$ cat src/rtl/qbus_pkg.sv
// Shared QBUS definitions: arbiter state encoding, vector-field width, index-width helper.
package qbus_pkg;

    localparam int QB_VEC_W = 7;

    typedef enum logic [2:0] {
        ST_IDLE,
        ST_PEND,
        ST_VEC,
        ST_HOLD,
        ST_REL,
        ST_NORESP
    } qb_state_e;

    function automatic int qb_idx_w(input int n);
        return (n > 1) ? $clog2(n) : 1;
    endfunction

endpackage

$ cat src/rtl/qbus_prio_enc.sv
// Priority encoder with rotating start point: the first set request at or above ptr
// (wrapping at NREQ-1) wins. With ptr held at 0 it is a plain lowest-index encoder.
module qbus_prio_enc
    import qbus_pkg::*;
#(
    parameter int NREQ  = 4,
    parameter int IDX_W = qb_idx_w(NREQ)
) (
    input  logic [NREQ-1:0]  req,
    input  logic [IDX_W-1:0] ptr,
    output logic             vld,
    output logic [IDX_W-1:0] idx
);

    function automatic logic [IDX_W-1:0] wrap_add(input logic [IDX_W-1:0] base, input int off);
        int s;
        s = int'(base) + off;
        if (s >= NREQ) s = s - NREQ;
        return IDX_W'(s);
    endfunction

    // Scan from the farthest offset down so the nearest set request is assigned last.
    always_comb begin
        vld = 1'b0;
        idx = '0;
        for (int i = NREQ - 1; i >= 0; i--) begin
            if (req[wrap_add(ptr, i)]) begin
                vld = 1'b1;
                idx = wrap_add(ptr, i);
            end
        end
    end

endmodule

$ cat src/rtl/qbus_virq_arb.sv
// QBUS vectored-interrupt arbiter: raises VIRQ for on-board requesters, answers the
// IAKO/DIN vector read with the winner's vector and RPLY, then pulses irq_ack.
module qbus_virq_arb
    import qbus_pkg::*;
#(
    parameter int NREQ     = 4,
    parameter int RR       = 0,
    parameter int RPLY_DLY = 2
) (
    input  logic                     pin_clk,
    input  logic                     pin_init_n,
    input  logic [NREQ-1:0]          irq_req,
    input  logic [NREQ*QB_VEC_W-1:0] irq_vec,
    output logic [NREQ-1:0]          irq_ack,
    input  logic                     pin_din_n,
    input  logic                     pin_iako_n,
    output logic                     pin_virq_n,
    output logic [15:0]              ad_out,
    output logic                     ad_oe,
    output logic                     pin_rply_n
);

    localparam int IDX_W = qb_idx_w(NREQ);

    logic                din_s1, din_s, iako_s1, iako_s;
    logic                iack_s, any_req;
    qb_state_e           state, state_nxt;
    logic [2:0]          cnt, cnt_nxt;
    logic [IDX_W-1:0]    win, win_nxt, ptr, ptr_nxt;
    logic                enc_vld;
    logic [IDX_W-1:0]    enc_idx;
    logic [QB_VEC_W-1:0] vec_sel;
    logic                virq_nxt, rply_nxt, oe_nxt;
    logic [15:0]         ad_nxt;
    logic [NREQ-1:0]     ack_nxt;

    assign iack_s  = !din_s && !iako_s;
    assign any_req = |irq_req;

    qbus_prio_enc #(.NREQ(NREQ), .IDX_W(IDX_W)) u_enc (
        .req (irq_req),
        .ptr (ptr),
        .vld (enc_vld),
        .idx (enc_idx)
    );

    always_comb begin
        vec_sel = '0;
        for (int i = 0; i < NREQ; i++) begin
            if (enc_idx == IDX_W'(i)) vec_sel = irq_vec[QB_VEC_W*i +: QB_VEC_W];
        end
    end

    always_comb begin
        state_nxt = state;
        cnt_nxt   = cnt;
        win_nxt   = win;
        ptr_nxt   = ptr;
        rply_nxt  = pin_rply_n;
        oe_nxt    = ad_oe;
        ad_nxt    = ad_out;
        ack_nxt   = '0;
        case (state)
            // A vector cycle already running while idle belongs to another device.
            ST_IDLE: begin
                if (iack_s)       state_nxt = ST_NORESP;
                else if (any_req) state_nxt = ST_PEND;
            end
            ST_PEND: begin
                if (iack_s) begin
                    if (enc_vld) begin
                        win_nxt   = enc_idx;
                        ad_nxt    = {7'b0, vec_sel, 2'b00};
                        oe_nxt    = 1'b1;
                        cnt_nxt   = 3'(RPLY_DLY);
                        state_nxt = ST_VEC;
                    end else begin
                        state_nxt = ST_NORESP;
                    end
                end else if (!any_req) begin
                    state_nxt = ST_IDLE;
                end
            end
            ST_VEC: begin
                if (din_s || iako_s) begin
                    oe_nxt    = 1'b0;
                    ad_nxt    = '0;
                    state_nxt = ST_REL;
                end else begin
                    cnt_nxt = cnt - 3'd1;
                    if (cnt_nxt == 3'd0) begin
                        rply_nxt  = 1'b0;
                        state_nxt = ST_HOLD;
                    end
                end
            end
            ST_HOLD: begin
                if (din_s) begin
                    rply_nxt  = 1'b1;
                    oe_nxt    = 1'b0;
                    ad_nxt    = '0;
                    ack_nxt   = NREQ'(1) << win;
                    if (RR != 0) ptr_nxt = (win == IDX_W'(NREQ - 1)) ? '0 : win + 1'b1;
                    state_nxt = ST_REL;
                end
            end
            ST_REL: begin
                if (iako_s) state_nxt = ST_IDLE;
            end
            ST_NORESP: begin
                if (din_s && iako_s) state_nxt = ST_IDLE;
            end
            default: state_nxt = ST_IDLE;
        endcase
        virq_nxt = !(any_req && (state_nxt == ST_IDLE || state_nxt == ST_PEND));
    end

    always_ff @(posedge pin_clk or negedge pin_init_n) begin
        if (!pin_init_n) begin
            din_s1     <= 1'b1;
            din_s      <= 1'b1;
            iako_s1    <= 1'b1;
            iako_s     <= 1'b1;
            state      <= ST_IDLE;
            ptr        <= '0;
            pin_virq_n <= 1'b1;
            pin_rply_n <= 1'b1;
            ad_oe      <= 1'b0;
            ad_out     <= '0;
            irq_ack    <= '0;
        end else begin
            din_s1     <= pin_din_n;
            din_s      <= din_s1;
            iako_s1    <= pin_iako_n;
            iako_s     <= iako_s1;
            state      <= state_nxt;
            ptr        <= ptr_nxt;
            pin_virq_n <= virq_nxt;
            pin_rply_n <= rply_nxt;
            ad_oe      <= oe_nxt;
            ad_out     <= ad_nxt;
            irq_ack    <= ack_nxt;
        end
    end

    // Winner and delay counter are only read after being loaded in PEND.
    always_ff @(posedge pin_clk) begin
        win <= win_nxt;
        cnt <= cnt_nxt;
    end

endmodule

$ cat config.mk
export PLATFORM = asap7
export DESIGN_NAME = qbus_virq_arb
export DESIGN_NICKNAME = d
export VERILOG_FILES = /design/src/rtl/qbus_pkg.sv /design/src/rtl/qbus_prio_enc.sv /design/src/rtl/qbus_virq_arb.sv
export SDC_FILE = /design/constraint.sdc
export NUM_CORES = 1
export LEC_CHECK = 0
export BUFFER_PORTS_ARGS = -buffer_cell BUFx2_ASAP7_75t_R
export CAP_MARGIN = 40
export CORE_ASPECT_RATIO = 0.5
export CORE_MARGIN = 1.5
export CORE_UTILIZATION = 40
export CORNER = TC
export CTS_BUF_LIST = BUFx16f_ASAP7_75t_R
export DETAILED_ROUTE_END_ITERATION = 8
export PLACE_DENSITY = 0.66
export SLEW_MARGIN = 20
export SYNTH_ARGS = -nofsm -noshare
export SYNTH_HDL_FRONTEND = slang
export SYNTH_SLANG_ARGS = --single-unit
$ cat constraint.sdc
# times in ps, capacitances in fF
create_clock -name pin_clk -period 430 [get_ports pin_clk]
set_input_delay 43 -clock pin_clk [delete_from_list [all_inputs] [get_ports pin_clk]]
set_output_delay 43 -clock pin_clk [all_outputs]
set_load 10 [all_outputs]
==> impl_results.md, run 1 <==
- Outcome: complete, no violations
- Worst Path Arrival: ~290 ps
- First-pass DRT Iterations: 3
- Area of the die: between 100 and 150 sq um
- Final setup vio count: 0
- First-pass GRT wire length: 767 microns
- CTS tree: built
- Simple-gate portion of the synthesized area: ~27%
- Largest net degree at the start of global routing: 22
- Total power: between 0.3 and 0.4 mW
- Sequential share of the synthesized area: 41.0%
- Clock sink count: 26
- Tot GR Track Use: approximately 5%
- Worst slew margin relative to its limit: 69.0%
- Slew @ Worst Pin: just under 100 ps
- Clk_skew: 2.38 ps
- Die width: about 14 microns
- XOR/XNOR Fraction of Synth Area: less than 1%
- Post-CTS Hold Buffers: 0
- Core area: ~55 sq um
- M4 GRT Util: 3.34%
- Routability Congestion: around 0.5
- Hold Path Class: in -> reg
- DPL Wire Length: 382 microns
- M3 Use GR: roughly 9.0%
- Num CTS Buffers: 3
- Fin crit period: about 270 ps
- Unrepaired setup endpoints after global routing: false
- Setup bufs post-CTS: 0
- Min-delay src: pin_din_n
- Initial Util: a little over two fifths
- Final hold viol count: 0
- Required @ worst endpoint: 444 ps
- Reg2reg end: ad_out[8]$_DFFE_PN0P_
- Mapped Cells: ~190
- Die Ht: around 8.4 microns
- Clk Latency, worst-skew pair: 38 ps
- GRT M2 Usage: roughly a tenth
- Adder-Cell Fraction of Synth Area: 0%
- Startpoint types: flop
- Rows: 19
- Clock Pin Slew Worst Setup and Hold Paths: ~11 ps
- Period utilisation layout: between 60% and 70%
- Post-CTS resize count: 0
- Port Buf Inserts: 49
- Syn-to-layout area delta: 24.4%
- Yosys cell types: 30
- Drc violations: 0
- H-tree levels: 1
- Worst R2R Setup Slack: 159 ps
- Hold WS: 8.18 ps
- Routed wire per std cell: about 1.6 microns
- Drt total wl: 470 microns
- Critical setup path kind: reg -> reg
- Main combinational cell family by area after synthesis: simple AND/OR/NAND/NOR gates
- Compound-Gate Fraction of Synth Area: around 14%
- Hold worst-path end: din_s1$_DFF_PN1_
- Iteration-0 DRC Markers: 57
- Setup TNS: 0 ps
- Post-route antenna net violation count: 0
- Synth Area per Inst: 0.119 sq um
- Asr flop ratio synth: about 81%
- Layer with the highest usage: M2
- Nets: 295
- Worst reg2reg path startpoint: state[2]$_DFF_PN0_
- Via Count: 1762
- Clk buf depth: 2
- Power per cell area: 11800 nW/um^2
- Vias in the first global route: around 1700
- CTS root buffer: BUFx16f
- VDD IR-drop max: approximately 5000 uV
- Grt total ovfl: 0
- Post-Syn Area: 23.0 sq um
- Synth warnings: 1
- Maximum net fanout on the critical path: 9
- Share of cells above drive strength 1: 26.7%
- Via/cell ratio: 5.95
- Max-slew violation count: 0
- R2R cell count: 4
- Hold path depth: 1
- I/O pin count: 59
- Worst Setup End Kind: flop
- Max_cap viols: 0
- Main flop type after synthesis: DFFASRHQNx1
- P_leak: 19.7 nW
- Fmax: around 3700 MHz
- ANT cells: 0
- FF+latch count, synth: 26
-- stage by stage --
step,cells,utilization (%),area [sq um],worst slack [ps]
4_1_cts,296,52.1,28.6,160
2_1_floorplan,221,-,24.2,170
5_1_grt,296,52.1,28.6,149
3_5_place_dp,292,50.3,27.6,162
3_3_place_gp,292,50.3,27.6,163
6_report,296,52.1,28.6,159
-- how the worst max path moves through the flow --
stage                  startpoint                     to  slack, ps  depth (start not counted)
2_1_floorplan  state[0]$_DFF_PN0_  ad_out[2]$_DFFE_PN0P_        170                          5
3_3_place_gp   state[0]$_DFF_PN0_      ad_oe$_DFFE_PN0P_        163                          4
5_1_grt        state[2]$_DFF_PN0_  ad_out[8]$_DFFE_PN0P_        149                          4
6_report       state[2]$_DFF_PN0_  ad_out[8]$_DFFE_PN0P_        159                          4
4_1_cts        state[2]$_DFF_PN0_  ad_out[8]$_DFFE_PN0P_        160                          4
3_5_place_dp   state[0]$_DFF_PN0_      ad_oe$_DFFE_PN0P_        162                          4
-- synthesized netlist by cell type, types with 5 or more instances --
cell type    number  area (sq um)
BUFx3             5         0.437
OR3x1            15          1.31
INVx1            56          2.45
AND4x1           11          1.12
AND3x1            9         0.787
DFFHQNx1          5          1.46
OR4x1            10          1.02
BUFx2            10         0.729
AND2x2            5         0.437
OAI22x1           7          1.02
AO21x1           10         0.875
DFFASRHQNx1      21          7.96
-- flip-flops by register name (all words and copies together), names as in the netlist --
signal      flops
cnt             3
pin_rply_n      1
iako_s          1
irq_ack         4
ad_out          7
state           3
pin_virq_n      1
din_s1          1
win             2
din_s           1
ad_oe           1
iako_s1         1
-- placed cells by master, fill, tap and decap left out, drive strengths merged --
master and n:
INV 58, BUF 52, DFFASRHQN 21, TIEHI 21, OR3 15, AND4 11
OR4 11, AO21 10, AND3 9, TIELO 9, OAI22 7, AND2 5
DFFHQN 5, NAND2 4, OR2 4, AOI21 3, NAND3 2, AO32 2
OAI21 2, NOR2 1, AO221 1, AO22 1, OA211 1, AND5 1
OA21 1, XOR2 1
-- area by class of cell --
class                           instances  area [sq um]
Inverter                               57          2.51
Sequential cell                        26          9.42
Clock inverter                          1        0.0583
Tie cell                               30          1.31
Tap cell                               38          1.11
Multi-Input combinational cell         92          9.65
Timing Repair Buffer                   49          3.57
Clock buffer                            3         0.962
Fill cell                             310          26.3
-- worst max-delay path, cell delays in order (launching register included) --
cell and delay, ps:
DFFASRHQNx1 83, INVx1 26, OR4x1 51, OA211x2 65, OAI22x1 20
-- power breakdown --
part           switching [mW]  internal [mW]  total, mW
registers              0.0227         0.0955      0.118
clock network          0.0251         0.0490     0.0741
logic                  0.0974         0.0488      0.146
total                   0.145          0.193      0.339
-- routing by layer --
layer,vias up,wire (microns)
M1,717,-
M2,912,188
M3,110,198
M4,23,62
M5,0,20
M6,0,0
M7,-,0
-- cells by family (layout without fill, tap and decap cells) --
family / after synthesis / count (layout)
AND/OR/NAND/NOR: 63 / 63
other: 2 / 30
buffers and inverters: 73 / 110
XOR/XNOR: 1 / 1
AO/OA/AOI/OAI: 28 / 28
flip-flops: 26 / 26
No activity file was read; power rests on OpenSTA's default activity.
==> inputs of run 2 (changes only) <==
==> constraint.sdc (replaced) <==
# times in ps, capacitances in fF
create_clock -name pin_clk -period 253 [get_ports pin_clk]
set_input_delay 25.3 -clock pin_clk [delete_from_list [all_inputs] [get_ports pin_clk]]
set_output_delay 25.3 -clock pin_clk [all_outputs]
set_load 10 [all_outputs]
==> run 2 against run 1 <==
  * Sequential share of layout area is 1.2 points lower
  * Sequential power is 67% higher
  * Worst hold slack worse by 4.9 ps
  * Highest routed layer unchanged
  * Critical path type unchanged
  * Largest cell class unchanged
==> impl_results.md, run 2 (synthesis gave the netlist of run 1 again) <==
- Vias in the first global route: 1701 (+1.7%)
- Reg2reg end: ad_out[7]$_DFFE_PN0P_
- Fin crit period: 244 ps (-27.0 ps)
- I/O pin count: 59 (unchanged)
- Final core utilization: 54.1% (+2.0 points)
- Largest register FFs: 7 (unchanged)
- Fin cells: 308 (+4.1%)
- Final hold viol count: 0 (unchanged)
- Setup TNS: 0 ps (unchanged)
- H-tree levels: 1 (unchanged)
- Drt total wl: 504 microns (+7.2%)
- Hold WS: 3.24 ps (-4.94 ps)
- CTS tree: built
- Startpoint types: flop
- Clk buf depth: 2 (unchanged)
- Max_cap viols: 0 (unchanged)
- Clk Latency, worst-skew pair: 37 ps (about the same)
- CP max stage cell: DFFASRHQNx1
- Worst Path Arrival: 261 ps (-25 ps)
- Routability Congestion: 0.584 (+14%)
- Die width: 13.7 microns (unchanged)
- First-pass GRT wire length: 820 microns (+6.9%)
- Total power: 0.593 mW (+75%)
- Via/cell ratio: 5.89 (-1.0%)
- Required @ worst endpoint: 269 ps (-175 ps)
- Worst path depth: 4 (unchanged)
- Worst slew margin relative to its limit: 67.8% (-1.1 points)
- CTS root buffer: BUFx16f
- DPL Wire Length: 414 microns (+8.5%)
- Setup ws final: 8.71 ps (-150 ps)
- VDD IR-drop max: 9390 uV (+89%)
- Maximum net fanout on the critical path: 8 (-1)
- Tot GR Track Use: 5.33% (+0.35 points)
- Iteration-0 DRC Markers: 24 (-58%)
- DP Worst Slack: 2.56 ps (-159 ps)
- Outcome: complete, no violations
- P_leak: 21.4 nW (+8.7%)
- Power per cell area: 20000 nW/um^2 (+69%)
- ANT cells: 0 (unchanged)
- Routed wire per std cell: 1.64 microns (+3.1%)
- Num CTS Buffers: 3 (unchanged)
- Worst-path cell chain: INVx1 -> OR4x1 -> OA211x2 -> OAI22x1
- First-pass DRT Iterations: 3 (unchanged)
- Most frequent cells in the layout: INVx1, BUFx2, DFFASRHQNx1, TIEHIx1, OR3x1
- Grt total ovfl: 0 (unchanged)
- Placed Instance Area: 28.4 sq um (+3.1%)
- Post-route antenna net violation count: 0 (unchanged)
- Via Count: 1815 (+3.0%)
- Top Registers: ad_out x7, irq_ack x4
- Unrepaired setup endpoints after global routing: false
- Period utilisation layout: 96.6% (+33 points)
- Clock sink count: 26 (unchanged)
- Hold Path Class: in -> async
- Fmax: 4090 MHz (+11%)
- Max-slew violation count: 0 (unchanged)
- Share of cells above drive strength 1: 30.0% (+3.3 points)
- Clock Pin Slew Worst Setup and Hold Paths: 12 ps (about the same)
- Placed Cells: 301 (+3.1%)
- Nets: 307 (+4.1%)
- CP Buf/Inv Count: 1 (unchanged)
- Final Cell Area: 29.7 sq um (+3.8%)
- Biggest register: ad_out
- Core area: 54.9 sq um (unchanged)
- Commonest non-fill, non-tap cell in the layout: INVx1
- Drc violations: 0 (unchanged)
- CP peak stage delay: 76 ps (-7 ps)
- Worst reg2reg path startpoint: din_s$_DFF_PN1_
- R2R cell count: 4 (unchanged)
- Slew @ Worst Pin: 103 ps (+3.60 ps)
- Worst Setup End Kind: flop
- Area of the die: 115 sq um (unchanged)
- Worst R2R Setup Slack: 9 ps (-150 ps)
- Syn-to-layout area delta: 29.1%
- Largest net degree at the start of global routing: 22 (unchanged)
- Post-CTS resize count: 0 (unchanged)
- Top Family by Delay on Critical Path: compound AO/OA/AOI/OAI gates
- Die Ht: 8.36 microns (unchanged)
- Rows: 19 (unchanged)
- Critical setup path kind: reg -> reg
- Initial Util: 41.9% (unchanged)
- Final setup vio count: 0 (unchanged)
- Port Buf Inserts: 49 (unchanged)
- Clk_skew: 2.35 ps (-0.0275 ps)
==> run 2: metal layers <==
layer  GRT usage, %  vias to the layer above  routed length (microns)
M1                -                      742                        -
M2             11.5                      926                      189
M3             9.60                      126                      214
M4             3.64                       21                       79
M5             1.49                        0                       20
M6                0                        0                        0
M7                0                        -                        0
==> run 2: report_power, final <==
part           total [mW]  leakage [nW]  internal, mW  switching (mW)
combinational       0.270          15.3        0.0956           0.175
sequential          0.197          4.52         0.162          0.0351
clock               0.126          1.59        0.0833          0.0424
total               0.593          21.4         0.341           0.252
==> run 2: cell type report <==
type	instances	area (sq um)
flip-flops and latches	26	9.42
inverters	57	2.51
clock buffers	3	0.962
well taps	38	1.11
multi-input cells	92	9.65
repair buffers	61	4.65
tie cells	30	1.31
clock inverters	1	0.0583
fillers	322	25.2
==> run 2: timing repair <==
| action | CTS | global route |
|---|---|---|
| hold buffers | 2 | 0 |
| hold endpoints to repair | 2 | 0 |
| setup buffers | 0 | 1 |
| setup endpoints to repair | 0 | 8 |
==> run 2: worst max path at each step <==
stage	end	startpoint	slack [ps]
final	ad_out[7]$_DFFE_PN0P_	din_s$_DFF_PN1_	9
after global placement	ad_out[7]$_DFFE_PN0P_	din_s$_DFF_PN1_	7
after floorplan	ad_out[2]$_DFFE_PN0P_	state[0]$_DFF_PN0_	-6
after CTS	ad_out[7]$_DFFE_PN0P_	din_s$_DFF_PN1_	4
after global routing	ad_out[4]$_DFFE_PN0P_	din_s$_DFF_PN1_	3
after detailed placement	ad_out[7]$_DFFE_PN0P_	din_s$_DFF_PN1_	3
==> inputs of run 3 (changes only) <==
--- a/config.mk
+++ b/config.mk
@@ -7,13 +7,15 @@
 export LEC_CHECK = 0
 export BUFFER_PORTS_ARGS = -buffer_cell BUFx2_ASAP7_75t_R
 export CAP_MARGIN = 40
+export CELL_PAD_IN_SITES_DETAIL_PLACEMENT = 0
+export CELL_PAD_IN_SITES_GLOBAL_PLACEMENT = 1
 export CORE_ASPECT_RATIO = 0.5
 export CORE_MARGIN = 1.5
-export CORE_UTILIZATION = 40
+export CORE_UTILIZATION = 39
 export CORNER = TC
 export CTS_BUF_LIST = BUFx16f_ASAP7_75t_R
 export DETAILED_ROUTE_END_ITERATION = 8
-export PLACE_DENSITY = 0.66
+export PLACE_DENSITY_LB_ADDON = 0.1
 export SLEW_MARGIN = 20
 export SYNTH_ARGS = -nofsm -noshare
 export SYNTH_HDL_FRONTEND = slang
==> run 3 against run 2 <==
  * First-iteration DRC count shrank 29%
  * Wire length fell by 0.40%
  * Total power decreased by 0.24%
  * Setup slack got worse by 1.9 ps
  * Largest cell class unchanged
  * Largest power group unchanged
==> impl_results.md, run 3 (synthesis gave the netlist of run 1 again) <==
- Outcome: complete, no violations
- I/O pin count: 59 (unchanged)
- Clk Latency, worst-skew pair: 37 ps (about the same)
- R2R cell count: 4 (unchanged)
- Period utilisation layout: 97.3% (+0.75 points)
- Layer with the highest usage: M2
- Critical setup path kind: reg -> reg
- Total power: 0.592 mW (-0.24%)
- Post-route antenna net violation count: 0 (unchanged)
- M4 GRT Util: 3.18% (-0.46 points)
- Die Ht: 8.43 microns (+0.83%)
- Startpoint types: flop
- Iteration-0 DRC Markers: 17 (-29%)
- Tot GR Track Use: 5.41% (+0.079 points)
- First-pass DRT Iterations: 2 (-1)
- CP Buf/Inv Count: 0 (-1)
- Setup ws final: 6.82 ps (-1.89 ps)
- Drc violations: 0 (unchanged)
- Final Cell Area: 29.7 sq um (unchanged)
- Filler cell count: 322 (unchanged)
- Num CTS Buffers: 3 (unchanged)
- Most frequent cells in the layout: INVx1, BUFx2, DFFASRHQNx1, TIEHIx1, OR3x1
- Via/cell ratio: 5.71 (-3.1%)
- Required @ worst endpoint: 270 ps (about the same)
- Setup TNS: 0 ps (unchanged)
- Unrepaired setup endpoints after global routing: false
- CP max stage cell: DFFASRHQNx1
- Final core utilization: 53.6% (-0.54 points)
- Commonest non-fill, non-tap cell in the layout: INVx1
- Placed Cells: 302 (+0.33%)
- Clock sink count: 26 (unchanged)
- First-pass GRT wire length: 824 microns (+0.49%)
- Top Registers: ad_out x7, irq_ack x4
- Biggest register: ad_out
- Area of the die: 117 sq um (+1.8%)
- Port Buf Inserts: 49 (unchanged)
- Fin crit period: 246 ps (+1.89 ps)
- CP peak stage delay: 82 ps (+6 ps)
- Largest register FFs: 7 (unchanged)
- M4 Wirelength: 63 microns (-20%)
- Nets: 307 (unchanged)
- Fmax: 4060 MHz (-0.77%)
- Fin cells: 308 (unchanged)
- Worst Setup End Kind: flop
- VDD IR-drop max: 10600 uV (+13%)
- DP Worst Slack: 2.67 ps (+0.115 ps)
- Top Family by Delay on Critical Path: flip-flops
- Clk_skew: 1.91 ps (-0.441 ps)
- Slew @ Worst Pin: 97.6 ps (-5.36 ps)
- Worst path depth: 4 (unchanged)
- Vias in the first global route: 1731 (+1.8%)
- Worst-path cell chain: NAND2x1 -> OR4x1 -> OA211x2 -> OAI22x1
- P_leak: 21.4 nW (about the same)
- Initial Util: 41.5% (-0.42 points)
- Largest net degree at the start of global routing: 22 (unchanged)
- Die width: 13.9 microns (+1.0%)
- Routability Congestion: 0.502 (-14%)
- CTS root buffer: BUFx16f
- Clk buf depth: 2 (unchanged)
- CTS tree: built
- Power per cell area: 20000 nW/um^2 (-0.24%)
- Via Count: 1759 (-3.1%)
- ANT cells: 0 (unchanged)
- Routed wire per std cell: 1.63 microns (-0.40%)
- Setup bufs post-CTS: 0 (unchanged)
- Clock Pin Slew Worst Setup and Hold Paths: 11 ps (about the same)
- Syn-to-layout area delta: 29.1% (unchanged)
- M3 routed WL: 203 microns (-5.1%)
- Max-slew violation count: 0 (unchanged)
- GRT M2 Usage: 12.3% (+0.78 points)
- Wl on M2: 212 microns (+12%)
- Max_cap viols: 0 (unchanged)
- Worst slew margin relative to its limit: 69.5% (+1.7 points)
- Placed Instance Area: 28.5 sq um (+0.31%)
- DPL Wire Length: 421 microns (+1.6%)
- M3 Use GR: 9.55% (-0.048 points)
- Maximum net fanout on the critical path: 8 (unchanged)
- Hold WS: 1.11 ps (-2.13 ps)
- Grt total ovfl: 0 (unchanged)
- Hold Path Class: in -> async
- Rows: 19 (unchanged)
- Worst Path Arrival: 263 ps (+3 ps)
- H-tree levels: 1 (unchanged)
- Final setup vio count: 0 (unchanged)
- Final hold viol count: 0 (unchanged)
- Drt total wl: 502 microns (-0.40%)
- Core area: 55.4 sq um (+1.0%)
- Share of cells above drive strength 1: 30.0% (unchanged)
==> run 3: cell counts in the layout (fill, tap and decap cells not counted) <==
Identical to the previous run, type by type.
==> run 3: report_power, final <==
group | switching (mW) | total, mW | internal, mW
sequential | 0.0344 | 0.197 | 0.162
combinational | 0.173 | 0.269 | 0.0955
clock | 0.0429 | 0.126 | 0.0833
==> run 3: path summary, 6_finish.rpt <==
check / startpoint / end / slack, ps
hold reg to reg: iako_s1$_DFF_PN1_ / iako_s$_DFF_PN1_ / 48
hold / removal: pin_init_n / state[2]$_DFF_PN0_ / 1
setup reg to reg: din_s$_DFF_PN1_ / ad_out[7]$_DFFE_PN0P_ / 7
min in group pin_clk: pin_din_n / din_s1$_DFF_PN1_ / 8
setup / recovery: din_s$_DFF_PN1_ / ad_out[7]$_DFFE_PN0P_ / 7
max in group asynchronous: pin_init_n / iako_s$_DFF_PN1_ / 202
==> run 3: what timing repair did <==
item | CTS | global route
setup endpoints to repair | 0 | 7
gates resized for setup | 0 | 0
endpoints found under the hold margin | 2 | 0
hold buffers | 2 | 0
==> run 3: layout make-up <==
class,instances,area (sq um),area share (%)
clock buffers,3,0.962,3.24
clock inverters,1,0.0583,0.197
inverters,57,2.51,8.45
multi-input cells,92,9.65,32.5
flip-flops and latches,26,9.42,31.7
well taps,38,1.11,3.73
tie cells,30,1.31,4.42
repair buffers,61,4.65,15.7
==> run 3: layer usage <==
metal  vias up  part of all wire, %
M2         877                   42
M1         741                    -
M4          21                   13
M7           -                    0
M3         120                   40
M6           0                    0
M5           0                  4.2
